[config.mk]
export PLATFORM = ihp-sg13g2
export DESIGN_NAME = fetch_stall_ctrl_flat
export DESIGN_NICKNAME = d
export VERILOG_FILES = /design/src/rtl/fetch_stall_ctrl_if.sv /design/src/rtl/fetch_stall_ctrl.sv /design/src/flat_wrapper.sv
export SDC_FILE = /design/constraint.sdc
export NUM_CORES = 1
export LEC_CHECK = 0
export BUFFER_PORTS_ARGS = -buffer_cell sg13g2_buf_4
export CAP_MARGIN = 20
export CORE_MARGIN = 30
export CORE_UTILIZATION = 40
export DETAILED_ROUTE_END_ITERATION = 12
export GPL_ROUTABILITY_DRIVEN = 0
export PLACE_DENSITY = 0.63
export SETUP_SLACK_MARGIN = 0.15
export SLEW_MARGIN = 20
export SYNTH_ARGS = -nofsm -noshare
export SYNTH_HDL_FRONTEND = slang
export SYNTH_SLANG_ARGS = --single-unit
[constraint.sdc]
create_clock -name clk -period 1.78 [get_ports clk]
set_input_delay 0.356 -clock clk [delete_from_list [all_inputs] [get_ports clk]]
set_output_delay 0.356 -clock clk [all_outputs]
set_load 0.02 [all_outputs]
[src/rtl/fetch_stall_ctrl_if.sv]
// Stall/branch handshake between the hazard unit, instruction memory and the fetch stage.
// The fetch controller sits on the slave modport.
interface fetch_stall_ctrl_if;
  logic        hold_pc;
  logic        hold_if_id;
  logic        mux_sel;
  logic [31:0] imem_instr;
  logic        br_resolve;
  logic        br_taken;
  logic [31:0] br_target;
  logic [31:0] imem_addr;
  logic [31:0] if_id_instr;
  logic [31:0] if_id_pc4;
  logic        if_id_valid;
  logic        id_ex_bubble;
  logic        stall_err;
  logic        br_err;

  modport master (
    output hold_pc, hold_if_id, mux_sel, imem_instr, br_resolve, br_taken, br_target,
    input  imem_addr, if_id_instr, if_id_pc4, if_id_valid, id_ex_bubble, stall_err, br_err
  );

  modport slave (
    input  hold_pc, hold_if_id, mux_sel, imem_instr, br_resolve, br_taken, br_target,
    output imem_addr, if_id_instr, if_id_pc4, if_id_valid, id_ex_bubble, stall_err, br_err
  );
endinterface

[src/rtl/fetch_stall_ctrl.sv]
// Fetch stage: PC + IF/ID register under hazard-unit holds, with beq fetch squash
// and redirect on branch resolution.
module fetch_stall_ctrl #(
  parameter logic [31:0] PC_RESET   = 32'h0,
  parameter int          BR_TIMEOUT = 4,
  parameter int          MAX_STALL  = 15
) (
  input  logic              clk,
  input  logic              rst_n,
  fetch_stall_ctrl_if.slave bus
);
  localparam int SW = $clog2(MAX_STALL + 1);
  localparam int BW = $clog2(BR_TIMEOUT + 1);
  localparam logic [SW-1:0] STALL_MAX  = SW'(MAX_STALL);
  localparam logic [SW-1:0] STALL_LAST = SW'(MAX_STALL - 1);
  localparam logic [BW-1:0] BR_LAST    = BW'(BR_TIMEOUT - 1);

  typedef enum logic {RUN, BR_WAIT} state_t;

  state_t        state;
  logic [31:0]   pc;
  logic [31:0]   if_id_instr;
  logic [31:0]   if_id_pc4;
  logic          if_id_valid;
  logic          stall_err;
  logic          br_err;
  logic [SW-1:0] stall_cnt;
  logic [BW-1:0] br_cnt;
  logic [31:0]   pc_plus4;
  logic          hold;
  logic          is_beq;
  logic          bubble;

  assign pc_plus4 = pc + 32'd4;
  assign hold     = bus.hold_pc | bus.hold_if_id;
  assign is_beq   = if_id_valid && (if_id_instr[31:26] == 6'b000100);

  always_ff @(posedge clk or negedge rst_n) begin
    if (!rst_n) begin
      state       <= RUN;
      pc          <= PC_RESET;
      if_id_instr <= 32'h0;
      if_id_pc4   <= 32'h0;
      if_id_valid <= 1'b0;
      stall_cnt   <= '0;
      br_cnt      <= '0;
      stall_err   <= 1'b0;
      br_err      <= 1'b0;
    end else begin
      case (state)
        RUN: begin
          if (hold) begin
            // Each register obeys only its own hold; holds outrank beq detection.
            if (!bus.hold_pc) pc <= pc_plus4;
            if (!bus.hold_if_id) begin
              if_id_instr <= bus.imem_instr;
              if_id_pc4   <= pc_plus4;
              if_id_valid <= 1'b1;
            end
            if (stall_cnt != STALL_MAX) stall_cnt <= stall_cnt + 1'b1;
            if (stall_cnt >= STALL_LAST) stall_err <= 1'b1;
          end else if (is_beq) begin
            // beq moves on to ID; the word fetched behind it is dropped.
            if_id_instr <= 32'h0;
            if_id_pc4   <= 32'h0;
            if_id_valid <= 1'b0;
            br_cnt      <= '0;
            stall_cnt   <= '0;
            state       <= BR_WAIT;
          end else begin
            pc          <= pc_plus4;
            if_id_instr <= bus.imem_instr;
            if_id_pc4   <= pc_plus4;
            if_id_valid <= 1'b1;
            stall_cnt   <= '0;
          end
        end
        BR_WAIT: begin
          br_cnt <= br_cnt + 1'b1;
          if (bus.br_resolve) begin
            if (bus.br_taken) pc <= bus.br_target;
            state <= RUN;
          end else if (br_cnt == BR_LAST) begin
            br_err <= 1'b1;
            state  <= RUN;
          end
        end
        default: state <= RUN;
      endcase
    end
  end

  always_comb begin
    bubble = 1'b0;
    if (!rst_n)                bubble = 1'b0;
    else if (state == BR_WAIT) bubble = 1'b1;
    else if (hold)             bubble = bus.mux_sel;
  end

  assign bus.imem_addr    = pc;
  assign bus.if_id_instr  = if_id_instr;
  assign bus.if_id_pc4    = if_id_pc4;
  assign bus.if_id_valid  = if_id_valid;
  assign bus.id_ex_bubble = bubble;
  assign bus.stall_err    = stall_err;
  assign bus.br_err       = br_err;
endmodule

[src/flat_wrapper.sv]
// flat-port wrapper written by rule: the top's interface ports become plain ports
module fetch_stall_ctrl_flat 
#(
  parameter logic [31:0] PC_RESET   = 32'h0,
  parameter int          BR_TIMEOUT = 4,
  parameter int          MAX_STALL  = 15
)
  (clk, rst_n, bus_hold_pc, bus_hold_if_id, bus_mux_sel, bus_imem_instr, bus_br_resolve, bus_br_taken, bus_br_target, bus_imem_addr, bus_if_id_instr, bus_if_id_pc4, bus_if_id_valid, bus_id_ex_bubble, bus_stall_err, bus_br_err);
  fetch_stall_ctrl_if bus_i ();
  input  logic clk;
  input  logic rst_n;
  input wire logic [$bits(bus_i.hold_pc)-1:0] bus_hold_pc;
  input wire logic [$bits(bus_i.hold_if_id)-1:0] bus_hold_if_id;
  input wire logic [$bits(bus_i.mux_sel)-1:0] bus_mux_sel;
  input wire logic [$bits(bus_i.imem_instr)-1:0] bus_imem_instr;
  input wire logic [$bits(bus_i.br_resolve)-1:0] bus_br_resolve;
  input wire logic [$bits(bus_i.br_taken)-1:0] bus_br_taken;
  input wire logic [$bits(bus_i.br_target)-1:0] bus_br_target;
  output wire logic [$bits(bus_i.imem_addr)-1:0] bus_imem_addr;
  output wire logic [$bits(bus_i.if_id_instr)-1:0] bus_if_id_instr;
  output wire logic [$bits(bus_i.if_id_pc4)-1:0] bus_if_id_pc4;
  output wire logic [$bits(bus_i.if_id_valid)-1:0] bus_if_id_valid;
  output wire logic [$bits(bus_i.id_ex_bubble)-1:0] bus_id_ex_bubble;
  output wire logic [$bits(bus_i.stall_err)-1:0] bus_stall_err;
  output wire logic [$bits(bus_i.br_err)-1:0] bus_br_err;
  assign bus_i.hold_pc = bus_hold_pc;
  assign bus_i.hold_if_id = bus_hold_if_id;
  assign bus_i.mux_sel = bus_mux_sel;
  assign bus_i.imem_instr = bus_imem_instr;
  assign bus_i.br_resolve = bus_br_resolve;
  assign bus_i.br_taken = bus_br_taken;
  assign bus_i.br_target = bus_br_target;
  assign bus_imem_addr = bus_i.imem_addr;
  assign bus_if_id_instr = bus_i.if_id_instr;
  assign bus_if_id_pc4 = bus_i.if_id_pc4;
  assign bus_if_id_valid = bus_i.if_id_valid;
  assign bus_id_ex_bubble = bus_i.id_ex_bubble;
  assign bus_stall_err = bus_i.stall_err;
  assign bus_br_err = bus_i.br_err;
  fetch_stall_ctrl #(.PC_RESET(PC_RESET), .BR_TIMEOUT(BR_TIMEOUT), .MAX_STALL(MAX_STALL)) u_core (.clk(clk), .rst_n(rst_n), .bus(bus_i));
endmodule
==> results of run 1 <==
[how the worst max path moves through the flow]
stage | start | endpoint | slack [ps]
3_3_place_gp | bus_hold_pc | u_core.bus.if_id_instr[20] | 180
4_1_cts | u_core.bus.if_id_instr[30] | u_core.bus.if_id_instr[29] | 160
3_5_place_dp | bus_hold_pc | u_core.bus.if_id_instr[6] | 120
2_1_floorplan | u_core.bus.imem_addr[10] | u_core.bus.imem_addr[19] | 320
5_1_grt | u_core.bus.imem_addr[4] | u_core.bus.imem_addr[24] | 140
6_report | u_core.bus.imem_addr[4] | u_core.bus.imem_addr[12] | 260
[sequential cells by signal (all words and copies together) (netlist names)]
name / count
u_core.bus.stall_err: 1
u_core.bus.if_id_valid: 1
u_core.bus.if_id_instr: 32
u_core.br_cnt: 3
u_core.state: 1
u_core.bus.br_err: 1
u_core.stall_cnt: 4
u_core.bus.imem_addr: 32
u_core.bus.if_id_pc4: 32
[metal layers]
metal | part of all wire [%] | GRT usage [%]
Metal3 | 43 | 12.1
Metal5 | 0 | 0
Metal4 | 2.6 | 0.0383
Metal2 | 54 | 20.1
[per-stage QoR]
stage	power [W]	setup WS, ps
3_3_place_gp	0.00461	178
4_1_cts	0.00670	161
6_report	0.00666	264
3_5_place_dp	0.00464	124
5_1_grt	0.00688	135
2_1_floorplan	0.00415	315
[final cells by class]
type                       instances  area (um2)  share of cell area (%)
multi-input combinational        368        3760                    28.5
sequential                       107        5240                    39.7
inverter                          59         321                    2.43
clock inverter                     5        27.2                   0.206
timing repair buffer             252        3110                    23.6
clock buffer                      17         749                    5.67
[cell usage after synthesis]
cell and number:
nor3_2 1, inv_1 59, mux2_1 7, and4_1 9, nand4_1 16, and2_1 8, buf_4 1, xnor2_1 20
and3_1 5, a22oi_1 46, o21ai_1 50, nor2b_1 2, dfrbpq_1 107, nand2_1 41, nor4_2 2, or3_1 4
buf_1 44, xor2_1 9, nand2b_1 16, a21oi_1 24, nor3_1 13, a221oi_1 10, nor2_1 38, nand3_1 19
buf_8 3, nand3b_1 2, nor4_1 11, a21o_1 6, or2_1 9, buf_2 1
[worst register-to-register path, stage delays in order (launching register included)]
cell      delay, ps
dfrbpq_1        250
nand4_1         140
buf_2           120
buf_1           150
nor4_1          380
nand4_1         190
o21ai_1          70
a21oi_1          90
[cell families (layout without fill, tap and decap cells)]
| family | after synthesis | in the layout | synth area share (%) |
|---|---|---|---|
| mux | 7 | 7 | 1.31 |
| compound gates | 136 | 136 | 14.3 |
| flops | 107 | 107 | 53.9 |
| simple gates | 196 | 196 | 18.6 |
| xor+xnor | 29 | 29 | 4.33 |
| buf+inv | 108 | 333 | 7.56 |
[repair_timing]
| action | CTS | global route |
|---|---|---|
| setup buffers | 0 | 5 |
| hold endpoints to repair | 0 | 0 |
| endpoints found under the setup margin | 0 | 80 |
| resized for setup | 0 | 10 |
| hold buffers | 0 | 0 |
[power by group through the flow]
stage | logic, W | registers, W | clock network (W)
after floorplan | 0.000357 | 0.00380 | 0
after global placement | 0.000905 | 0.00371 | 0
after detailed placement | 0.000922 | 0.00372 | 0
after CTS | 0.000925 | 0.00369 | 0.00208
after global routing | 0.000995 | 0.00372 | 0.00217
final | 0.000911 | 0.00369 | 0.00205
==> metrics.yaml, run 1 <==
pwr:
  p_seq_share_pct: 55.5
  ir_drop_mv: 10.9
  p_switching_w: 0.00131
  power_leakage_nw: 780
  power_frac_clock_pct: 30.8
  swShare_pct: 19.7
  comb_power_share_pct: 13.7
  internal-power_w: 0.00534
  pwr_density_cell_nw_per_um2: 504
die:
  rows: 41
  num_tap_cells: 0
  die-width_um: 216
  ioPinCount: 171
  die-area_um2: 46600
  initial_utilization_pct: 40.3
  fp.dieH_um: 216
  core_area_um2: 24100
sta:
  fmax_mhz: 659
  fin_tns_setup_ps: 0
  tightest_slew_ps: 447
  hold_slack_ps: 232
  finalHoldViolCount: 0
  fin_skew_ps: 8.86
  drv_fanout: 1
  period_needed_ps: 1520
  setup_viol: 0
  slew_violations: 0
  slew_headroom_pct: 82.2
  rsz0062_at_grt: "false"
  timing.final.crit_share_pct: 85.2
clock_tree:
  cts_tree: "done"
  numCtsBuffers: 17
  root_buffer: "buf_8"
  cts_max_path_buffers: 2
  cts.reportedPaths.clkPinSlew_ps: 30
  cts_sinks: 107
  cts_htree_levels: 4
  insertion_delay_ps: 300
drt:
  firstDrtPassIters: 6
  wl_um: 27600
  vias: 4997
  drc: 0
  ant_nets: 0
  post_drt_wl_per_cell_um: 34.2
  drtIter0Drc: 290
  via_per_inst: 6.18
  metal4_length_um: 722
  drt-metal2-wl_um: 15000
  route.metal3.wl_um: 11900
global_routing:
  grt_pass1_vias: 5222
  antenna_found_initial: 0
  track_usage_pct: 7.84
  grt_overflow_total: 0
  grt_pass1_wl_um: 40300
  grt_max_degree: 17
critical_path:
  rr_endpoint: "u_core.bus.imem_addr[12]"
  critPathCaptureType: "flop"
  path_cells: "nand4_1 -> buf_2 -> buf_1 -> nor4_1 -> nand4_1 -> o21ai_1 -> a21oi_1"
  path_common_cell: "nand4_1"
  slowest_stage: "nor4_1"
  r2r_slack_ps: 260
  r2r_cells: 7
  cp.required_ps: 1940
  crit_type: "flop to flop"
  cp.arrival_ps: 1680
  path_delay_family: "simple AND/OR/NAND/NOR gates"
  crit_buf_inv: 2
  start_kind: "flop"
  reg2reg_from: "u_core.bus.imem_addr[4]"
  worstSetupPathDepth: 7
  cp_max_fo: 8
  slowest_delay_ps: 380
synthesis:
  syn_inst: 583
  synth_area_leaders: "dfrbpq_1 (54%), a22oi_1 (5.1%), o21ai_1 (4.7%)"
  ys_seq_area_share_pct: 53.9
  synth_area_um2: 9720
  avgSynthCellArea_um2: 16.7
  synth_top_area_cell: "dfrbpq_1"
  synthesis.nets: 654
  ys_types: 30
  synth-seq-cells: 107
  synth_top_cell_area_share_pct: 53.9
  yosysWarnings: 1
placed_design:
  port_buffers: 170
  place_inst: 781
  dp_hpwl_um: 22800
  dpl-instance-area_um2: 12400
min_path:
  holdPathStages: 3
  hold_class: "primary input to flop"
  min_to: "u_core.bus.if_id_instr[25]"
  min_from: "bus_imem_instr[25]"
final_layout:
  fin_util_pct: 54.8
  layout-drive-gt1-share_pct: 25.7
  final_common_cell: "buf_4"
  fin_area_um2: 13200
  fillers: 1326
  layout_common_cells: "buf_4 (172), dfrbpq_1 (107), buf_1 (68)"
  antenna_cells: 0
  stdcell_count: 808
  nets: 876
  syn_to_final_growth_pct: 35.9
flow_run:
  drv_cap: 0
status:
  violations: "max-fanout violations"
  status: "finished with violations"
No activity file was read; power rests on OpenSTA's default activity.
==> inputs of run 2 (changes only) <==
Settings changed: ABC_AREA from default to 1.
==> run 2 against run 1 <==
The run ends with max-fanout violations, negative setup slack unresolved. Synthesized area is 5.5% lower. Global-route usage is 0.71 points lower. Critical endpoint is now u_core.bus.imem_addr[30]. Maximum frequency is 21% lower. Sequential share of layout area is 0.43 points higher. Register-to-register slack worse by 400 ps. Clock power hardly changed. Clock skew is 6.3 ps lower. First-iteration DRC count is 33% lower. Via count is 6.2% lower. Largest cell class unchanged. Routed wire length is 13% lower.
==> metrics.yaml, run 2 <==
status:
  status: "finished with violations"
  violations: "max-fanout violations, negative setup slack"
final_layout:
  syn_to_final_growth_pct: 42.4
  final_common_cell: "buf_4"
  layout_common_cells: "buf_4 (174), inv_1 (105), dfrbpq_1 (103)"
  fin_util_pct: 57.3
  antenna_cells: 0
  nets: 917
  layout-drive-gt1-share_pct: 29.0
synthesis:
  yosys.area_share.simple_pct: 16.3
  synth-seq-cells: 107
  synth_area_leaders: "dfrbpq_1 (57%), o21ai_1 (10%), nand2_1 (8.5%)"
  synth_comb_area_leader: "simple AND/OR/NAND/NOR gates"
  yosys-top-cells-count: "nand2_1 (108), dfrbpq_1 (107), inv_1 (103)"
  muxShareOfSynthArea_pct: 0.612
  yosysWarnings: 1
  synth_top_cell_area_share_pct: 57.0
  synth_area_um2: 9190
  syn_inst: 590
  synth_compound_area_share_pct: 15.0
  synth_ff_type: "dfrbpq_1"
  ys_seq_area_share_pct: 57.0
  synth_xor_area_share_pct: 2.21
  synth_top_area_cell: "dfrbpq_1"
  avgSynthCellArea_um2: 15.6
  yosysMostFrequentCell: "nand2_1"
  synthesis.nets: 661
  ys_types: 24
drt:
  vias: 4687
  drc: 0
  firstDrtPassIters: 4
  post_drt_wl_per_cell_um: 28.3
  via_per_inst: 5.52
  drtIter0Drc: 195
  ant_nets: 0
  wl_um: 24100
critical_path:
  start_kind: "flop"
  path_common_cell: "nand2_2"
  path_delay_family: "simple AND/OR/NAND/NOR gates"
  cp_max_fo: 4
  crit_type: "flop to flop"
  crit_buf_inv: 3
  path_cells: "nand2_2 -> nor3_2 -> nand4_1 -> nor3_2 -> nand4_1 -> nor3_2 -> nand4_1 -> buf_1 -> nor3_2 -> buf_2 -> nand3_1 -> buf_1 -> nand2_2 -> nand2_2 -> nand2_2 -> nand2_2"
  slowest_delay_ps: 190
  critPathCaptureType: "flop"
  slowest_stage: "dfrbpq_2"
  cp.required_ps: 1960
  cp.arrival_ps: 2100
clock_tree:
  root_buffer: "buf_8"
  insertion_delay_ps: 300
  cts_max_path_buffers: 2
  cts_sinks: 107
  cts_tree: "done"
  cts_htree_levels: 4
  cts-hold-fix-buffers: 0
  numCtsBuffers: 17
  cts.reportedPaths.clkPinSlew_ps: 30
sta:
  slew_violations: 0
  setup_viol: 20
  fmax_mhz: 521
  finalHoldViolCount: 0
  slew_headroom_pct: 84.6
  period_needed_ps: 1920
  fin_skew_ps: 2.58
  tightest_slew_ps: 385
  fin_tns_setup_ps: -1740
  worst_slack_ps: -139
  timing.final.crit_share_pct: 108
  drv_fanout: 1
  rsz0062_at_grt: "true"
pwr:
  pwr_density_cell_nw_per_um2: 798
  power_leakage_nw: 706
  total_power_w: 0.0105
  ir_drop_mv: 23.3
global_routing:
  grt_max_degree: 17
  antenna_found_initial: 0
  track_usage_pct: 7.14
  grt_overflow_total: 0
  grt_pass1_wl_um: 35700
  grt_pass1_vias: 4928
die:
  num_tap_cells: 0
  die-width_um: 212
  die-area_um2: 44800
  rows: 40
  fp.dieH_um: 212
  core_area_um2: 22900
  ioPinCount: 171
  initial_utilization_pct: 40.2
placed_design:
  dp_hpwl_um: 19800
  dp_slack_ps: -99.4
  port_buffers: 170
flow_run:
  drv_cap: 0
min_path:
  hold_class: "primary input to flop"
run 2: cell count changes after synthesis, moves of 9 or more:
cell / delta
or2_1: -9
buf_1: -21
nor3_1: -9
nor4_1: -11
nand4_1: -10
a22oi_1: -40
a221oi_1: -10
o21ai_1: +52
nand2_1: +67
nor2_1: -12
inv_1: +44
a21oi_1: +10
and4_1: -9
run 2: timing repair:
action	4_1_cts	5_1_grt
hold endpoints to repair	0	0
pin swaps	7	12
setup endpoints to repair	27	32
setup buffers	5	6
cloned	0	0
gates resized for setup	14	16
run 2: worst paths after layout:
| path | startpoint | endpoint | slack [ps] | depth (start not counted) |
|---|---|---|---|---|
| min in group asynchronous | rst_n | u_core.bus.imem_addr[22] | 400 | 2 |
| max in group asynchronous | rst_n | u_core.bus.imem_addr[1] | 840 | 4 |
| worst max-delay path | u_core.bus.imem_addr[3] | u_core.bus.imem_addr[30] | -140 | 16 |
| worst max register to register | u_core.bus.imem_addr[3] | u_core.bus.imem_addr[30] | -140 | 16 |
| worst min register to register | u_core.bus.br_err | u_core.bus.br_err | 290 | 1 |
| worst min-delay path | bus_imem_instr[24] | u_core.bus.if_id_instr[24] | 220 | 3 |
run 2: cells by family after synthesis:
| group | count (synthesis) |
|---|---|
| XOR/XNOR | 14 |
| AO/OA/AOI/OAI | 148 |
| AND/OR/NAND/NOR | 186 |
| flip-flops | 107 |
| buffers and inverters | 132 |
| multiplexers | 3 |
run 2: per-layer routing:
metal	up-vias	part of all wire [%]	track usage [%]	routed length, um
Metal5	-	0	0	0
Metal4	0	1.7	0.0587	403
Metal3	63	46	12.0	11200
Metal2	2157	52	17.0	12500
Metal1	2467	-	-	-
run 2: layout make-up:
cell class	count	area, um2
fillers	1275	9770
flip-flops and latches	107	5250
repair buffers	265	3290
multi-input cells	351	3200
clock buffers	17	749
inverters	104	573
clock inverters	5	27.2
run 2: power breakdown:
group / internal [W] / switching (W)
sequential: 0.00454 / 0.000436
combinational: 0.00155 / 0.00189
clock: 0.00135 / 0.000689
run 2: tightest hold or removal path, delay by kind of cell:
kind                   cells  cell delay [ps]
buffers and inverters      1               60
AOI/OAI and AO/OA          1               40
and+or+nand+nor            1               30
run 2: metrics by stage:
| stage | hold slack [ps] | instances | area, um2 |
|---|---|---|---|
| floorplan | 267 | 590 | 9200 |
| global placement | 279 | 816 | 12100 |
| detailed placement | 282 | 816 | 12100 |
| CTS | 192 | 843 | 13000 |
| global route | 194 | 849 | 13100 |
| finish | 220 | 849 | 13100 |
==> inputs of run 3 (changes only) <==
--- a/config.mk
+++ b/config.mk
@@ -7,3 +7,3 @@
 export LEC_CHECK = 0
-export ABC_AREA = 1
+export ABC_AREA = 0
 export BUFFER_PORTS_ARGS = -buffer_cell sg13g2_buf_4
==> constraint.sdc (replaced) <==
create_clock -name clk -period 1.78 [get_ports clk]
set_input_delay 0.089 -clock clk [delete_from_list [all_inputs] [get_ports clk]]
set_output_delay 0.089 -clock clk [all_outputs]
set_load 0.02 [all_outputs]
==> run 3 against run 2 <==
The flow finishes with violations (max-fanout violations). Sequential power decreased by 26%. Combinational power decreased by 72%. Sequential cell count unchanged. Die area increased by 4.1%. Worst setup slack improved by 410 ps. Count of clock-buffer cells in the layout unchanged. Clock power about the same. Critical endpoint is now u_core.bus.imem_addr[24]. Largest power group unchanged. Highest routed layer unchanged.
==> metrics.yaml, run 3 (synthesis results as in run 1) <==
status:
  status: "finished with violations"
  violations: "max-fanout violations"
placed_design:
  dp_hpwl_um: 22600
  port_buffers: 170
critical_path:
  critPathCaptureType: "flop"
  crit_path_end: "u_core.bus.imem_addr[24]"
  cp.arrival_ps: 1670
  cp_max_fo: 8
  start_kind: "flop"
  r2r_slack_ps: 270
  crit_start: "u_core.bus.imem_addr[4]"
  cp.required_ps: 1940
  crit_type: "flop to flop"
  reg2reg_from: "u_core.bus.imem_addr[4]"
  rr_endpoint: "u_core.bus.imem_addr[24]"
  r2r_cells: 7
clock_tree:
  cts.reportedPaths.clkPinSlew_ps: 30
  root_buffer: "buf_8"
  cts_tree: "done"
  cts_sinks: 107
  cts_htree_levels: 4
  insertion_delay_ps: 300
  numCtsBuffers: 17
  cts_max_path_buffers: 2
sta:
  setup_viol: 0
  tightest_slew_ps: 411
  fin_skew_ps: 3.29
  drv_fanout: 1
  slew_violations: 0
  fmax_mhz: 661
  rsz0062_at_grt: "true"
  period_needed_ps: 1510
  slew_headroom_pct: 83.6
  timing.final.crit_share_pct: 85.0
  finalHoldViolCount: 0
  fin_tns_setup_ps: 0
global_routing:
  grt_pass1_wl_um: 40800
  grt_pass1_vias: 5465
  grt_overflow_total: 0
  track_usage_pct: 7.93
  grt_max_degree: 17
  antenna_found_initial: 0
final_layout:
  multiInputGateArea_um2: 3750
  antenna_cells: 0
  layout-drive-gt1-share_pct: 23.4
  seqCellArea_um2: 5240
  syn_to_final_growth_pct: 42.7
  layout_common_cells: "buf_4 (171), dfrbpq_1 (107), buf_1 (72)"
  nets: 917
  final_common_cell: "buf_4"
  fillers: 1298
drt:
  firstDrtPassIters: 4
  via_per_inst: 6.07
  drc: 0
  drtIter0Drc: 307
  ant_nets: 0
  post_drt_wl_per_cell_um: 32.7
  vias: 5156
  wl_um: 27800
die:
  fp.dieH_um: 216
  die-area_um2: 46600
  initial_utilization_pct: 40.3
  core_area_um2: 24100
  die-width_um: 216
  rows: 41
  num_tap_cells: 0
  ioPinCount: 171
pwr:
  comb_power_share_pct: 14.4
  total_power_w: 0.00672
  ir_drop_mv: 23.1
  swShare_pct: 19.8
  internal-power_w: 0.00539
  power_leakage_nw: 753
  p_switching_w: 0.00133
  power_frac_clock_pct: 30.6
  p_seq_share_pct: 54.9
  pwr_density_cell_nw_per_um2: 485
min_path:
  hold_class: "primary input to flop"
flow_run:
  drv_cap: 0
-- run 3: cell count changes in the layout (fill, tap and decap cells not counted), sizes merged, moves of 10 or more --
cell         previous run  this run
nor4                    0        13
inv                   109        64
a221oi                  0        10
nor2                   26        38
buf                   282       267
a21oi                  34        24
nand2                 112        41
nand4                   6        16
o21ai                 102        50
a22oi                   6        46
dlygate4sd3             0        43
-- run 3: worst min path at each step --
stage | cells after the start | start | slack [ps] | endpoint
6_report | 3 | bus_br_target[11] | 2 | u_core.bus.imem_addr[11]
4_1_cts | 3 | bus_br_target[10] | 0.5 | u_core.bus.imem_addr[10]
5_1_grt | 3 | bus_br_target[10] | 8 | u_core.bus.imem_addr[10]
2_1_floorplan | 0 | rst_n | 190 | u_core.br_cnt[0]
3_5_place_dp | 3 | bus_imem_instr[12] | 270 | u_core.bus.if_id_instr[12]
3_3_place_gp | 3 | bus_imem_instr[6] | 260 | u_core.bus.if_id_instr[6]
-- run 3: worst max-delay path, stage by stage (launching register included) --
cell and delay (ps):
dfrbpq_1 250, nand4_1 200, buf_2 180, nor3_2 180, buf_1 150, nand4_1 180
and3_1 140, nor4_1 90
-- run 3: through the flow --
stage,setup slack (ps),hold WS [ps],cells,cell area (um2),utilization [%]
2_1_floorplan,315,186,583,9720,-
3_3_place_gp,282,264,782,12400,51.3
3_5_place_dp,261,268,782,12400,51.3
4_1_cts,239,0.453,847,13800,57.4
5_1_grt,121,7.60,849,13900,57.6
6_report,267,2.37,849,13900,57.6
-- run 3: layer usage --
layer / vias to the layer above / global-route usage [%] / wire length [um]
Metal1: 2624 / - / -
Metal2: 2433 / 20.2 / 15300
Metal3: 99 / 12.0 / 11700
Metal4: 0 / 0.440 / 794
Metal5: - / 0 / 0
-- run 3: repair_timing --
action / CTS / global route
endpoints found under the setup margin: 0 / 13
gates resized for setup: 0 / 3
hold buffers: 43 / 0
endpoints found under the hold margin: 43 / 0
setup buffers: 0 / 2
-- run 3: cell type report --
class | instances | share of cell area (%)
clock buffer | 17 | 5.40
clock inverter | 5 | 0.196
inverter | 59 | 2.32
multi-input combinational | 368 | 27.0
sequential | 107 | 37.8
timing repair buffer | 293 | 27.3
-- run 3: power groups by stage --
stage	combinational [W]	sequential, W	clock, W
3_5_place_dp	0.000923	0.00372	0
4_1_cts	0.000985	0.00369	0.00209
3_3_place_gp	0.000906	0.00371	0
2_1_floorplan	0.000357	0.00380	0
5_1_grt	0.00105	0.00372	0.00217
6_report	0.000972	0.00369	0.00206
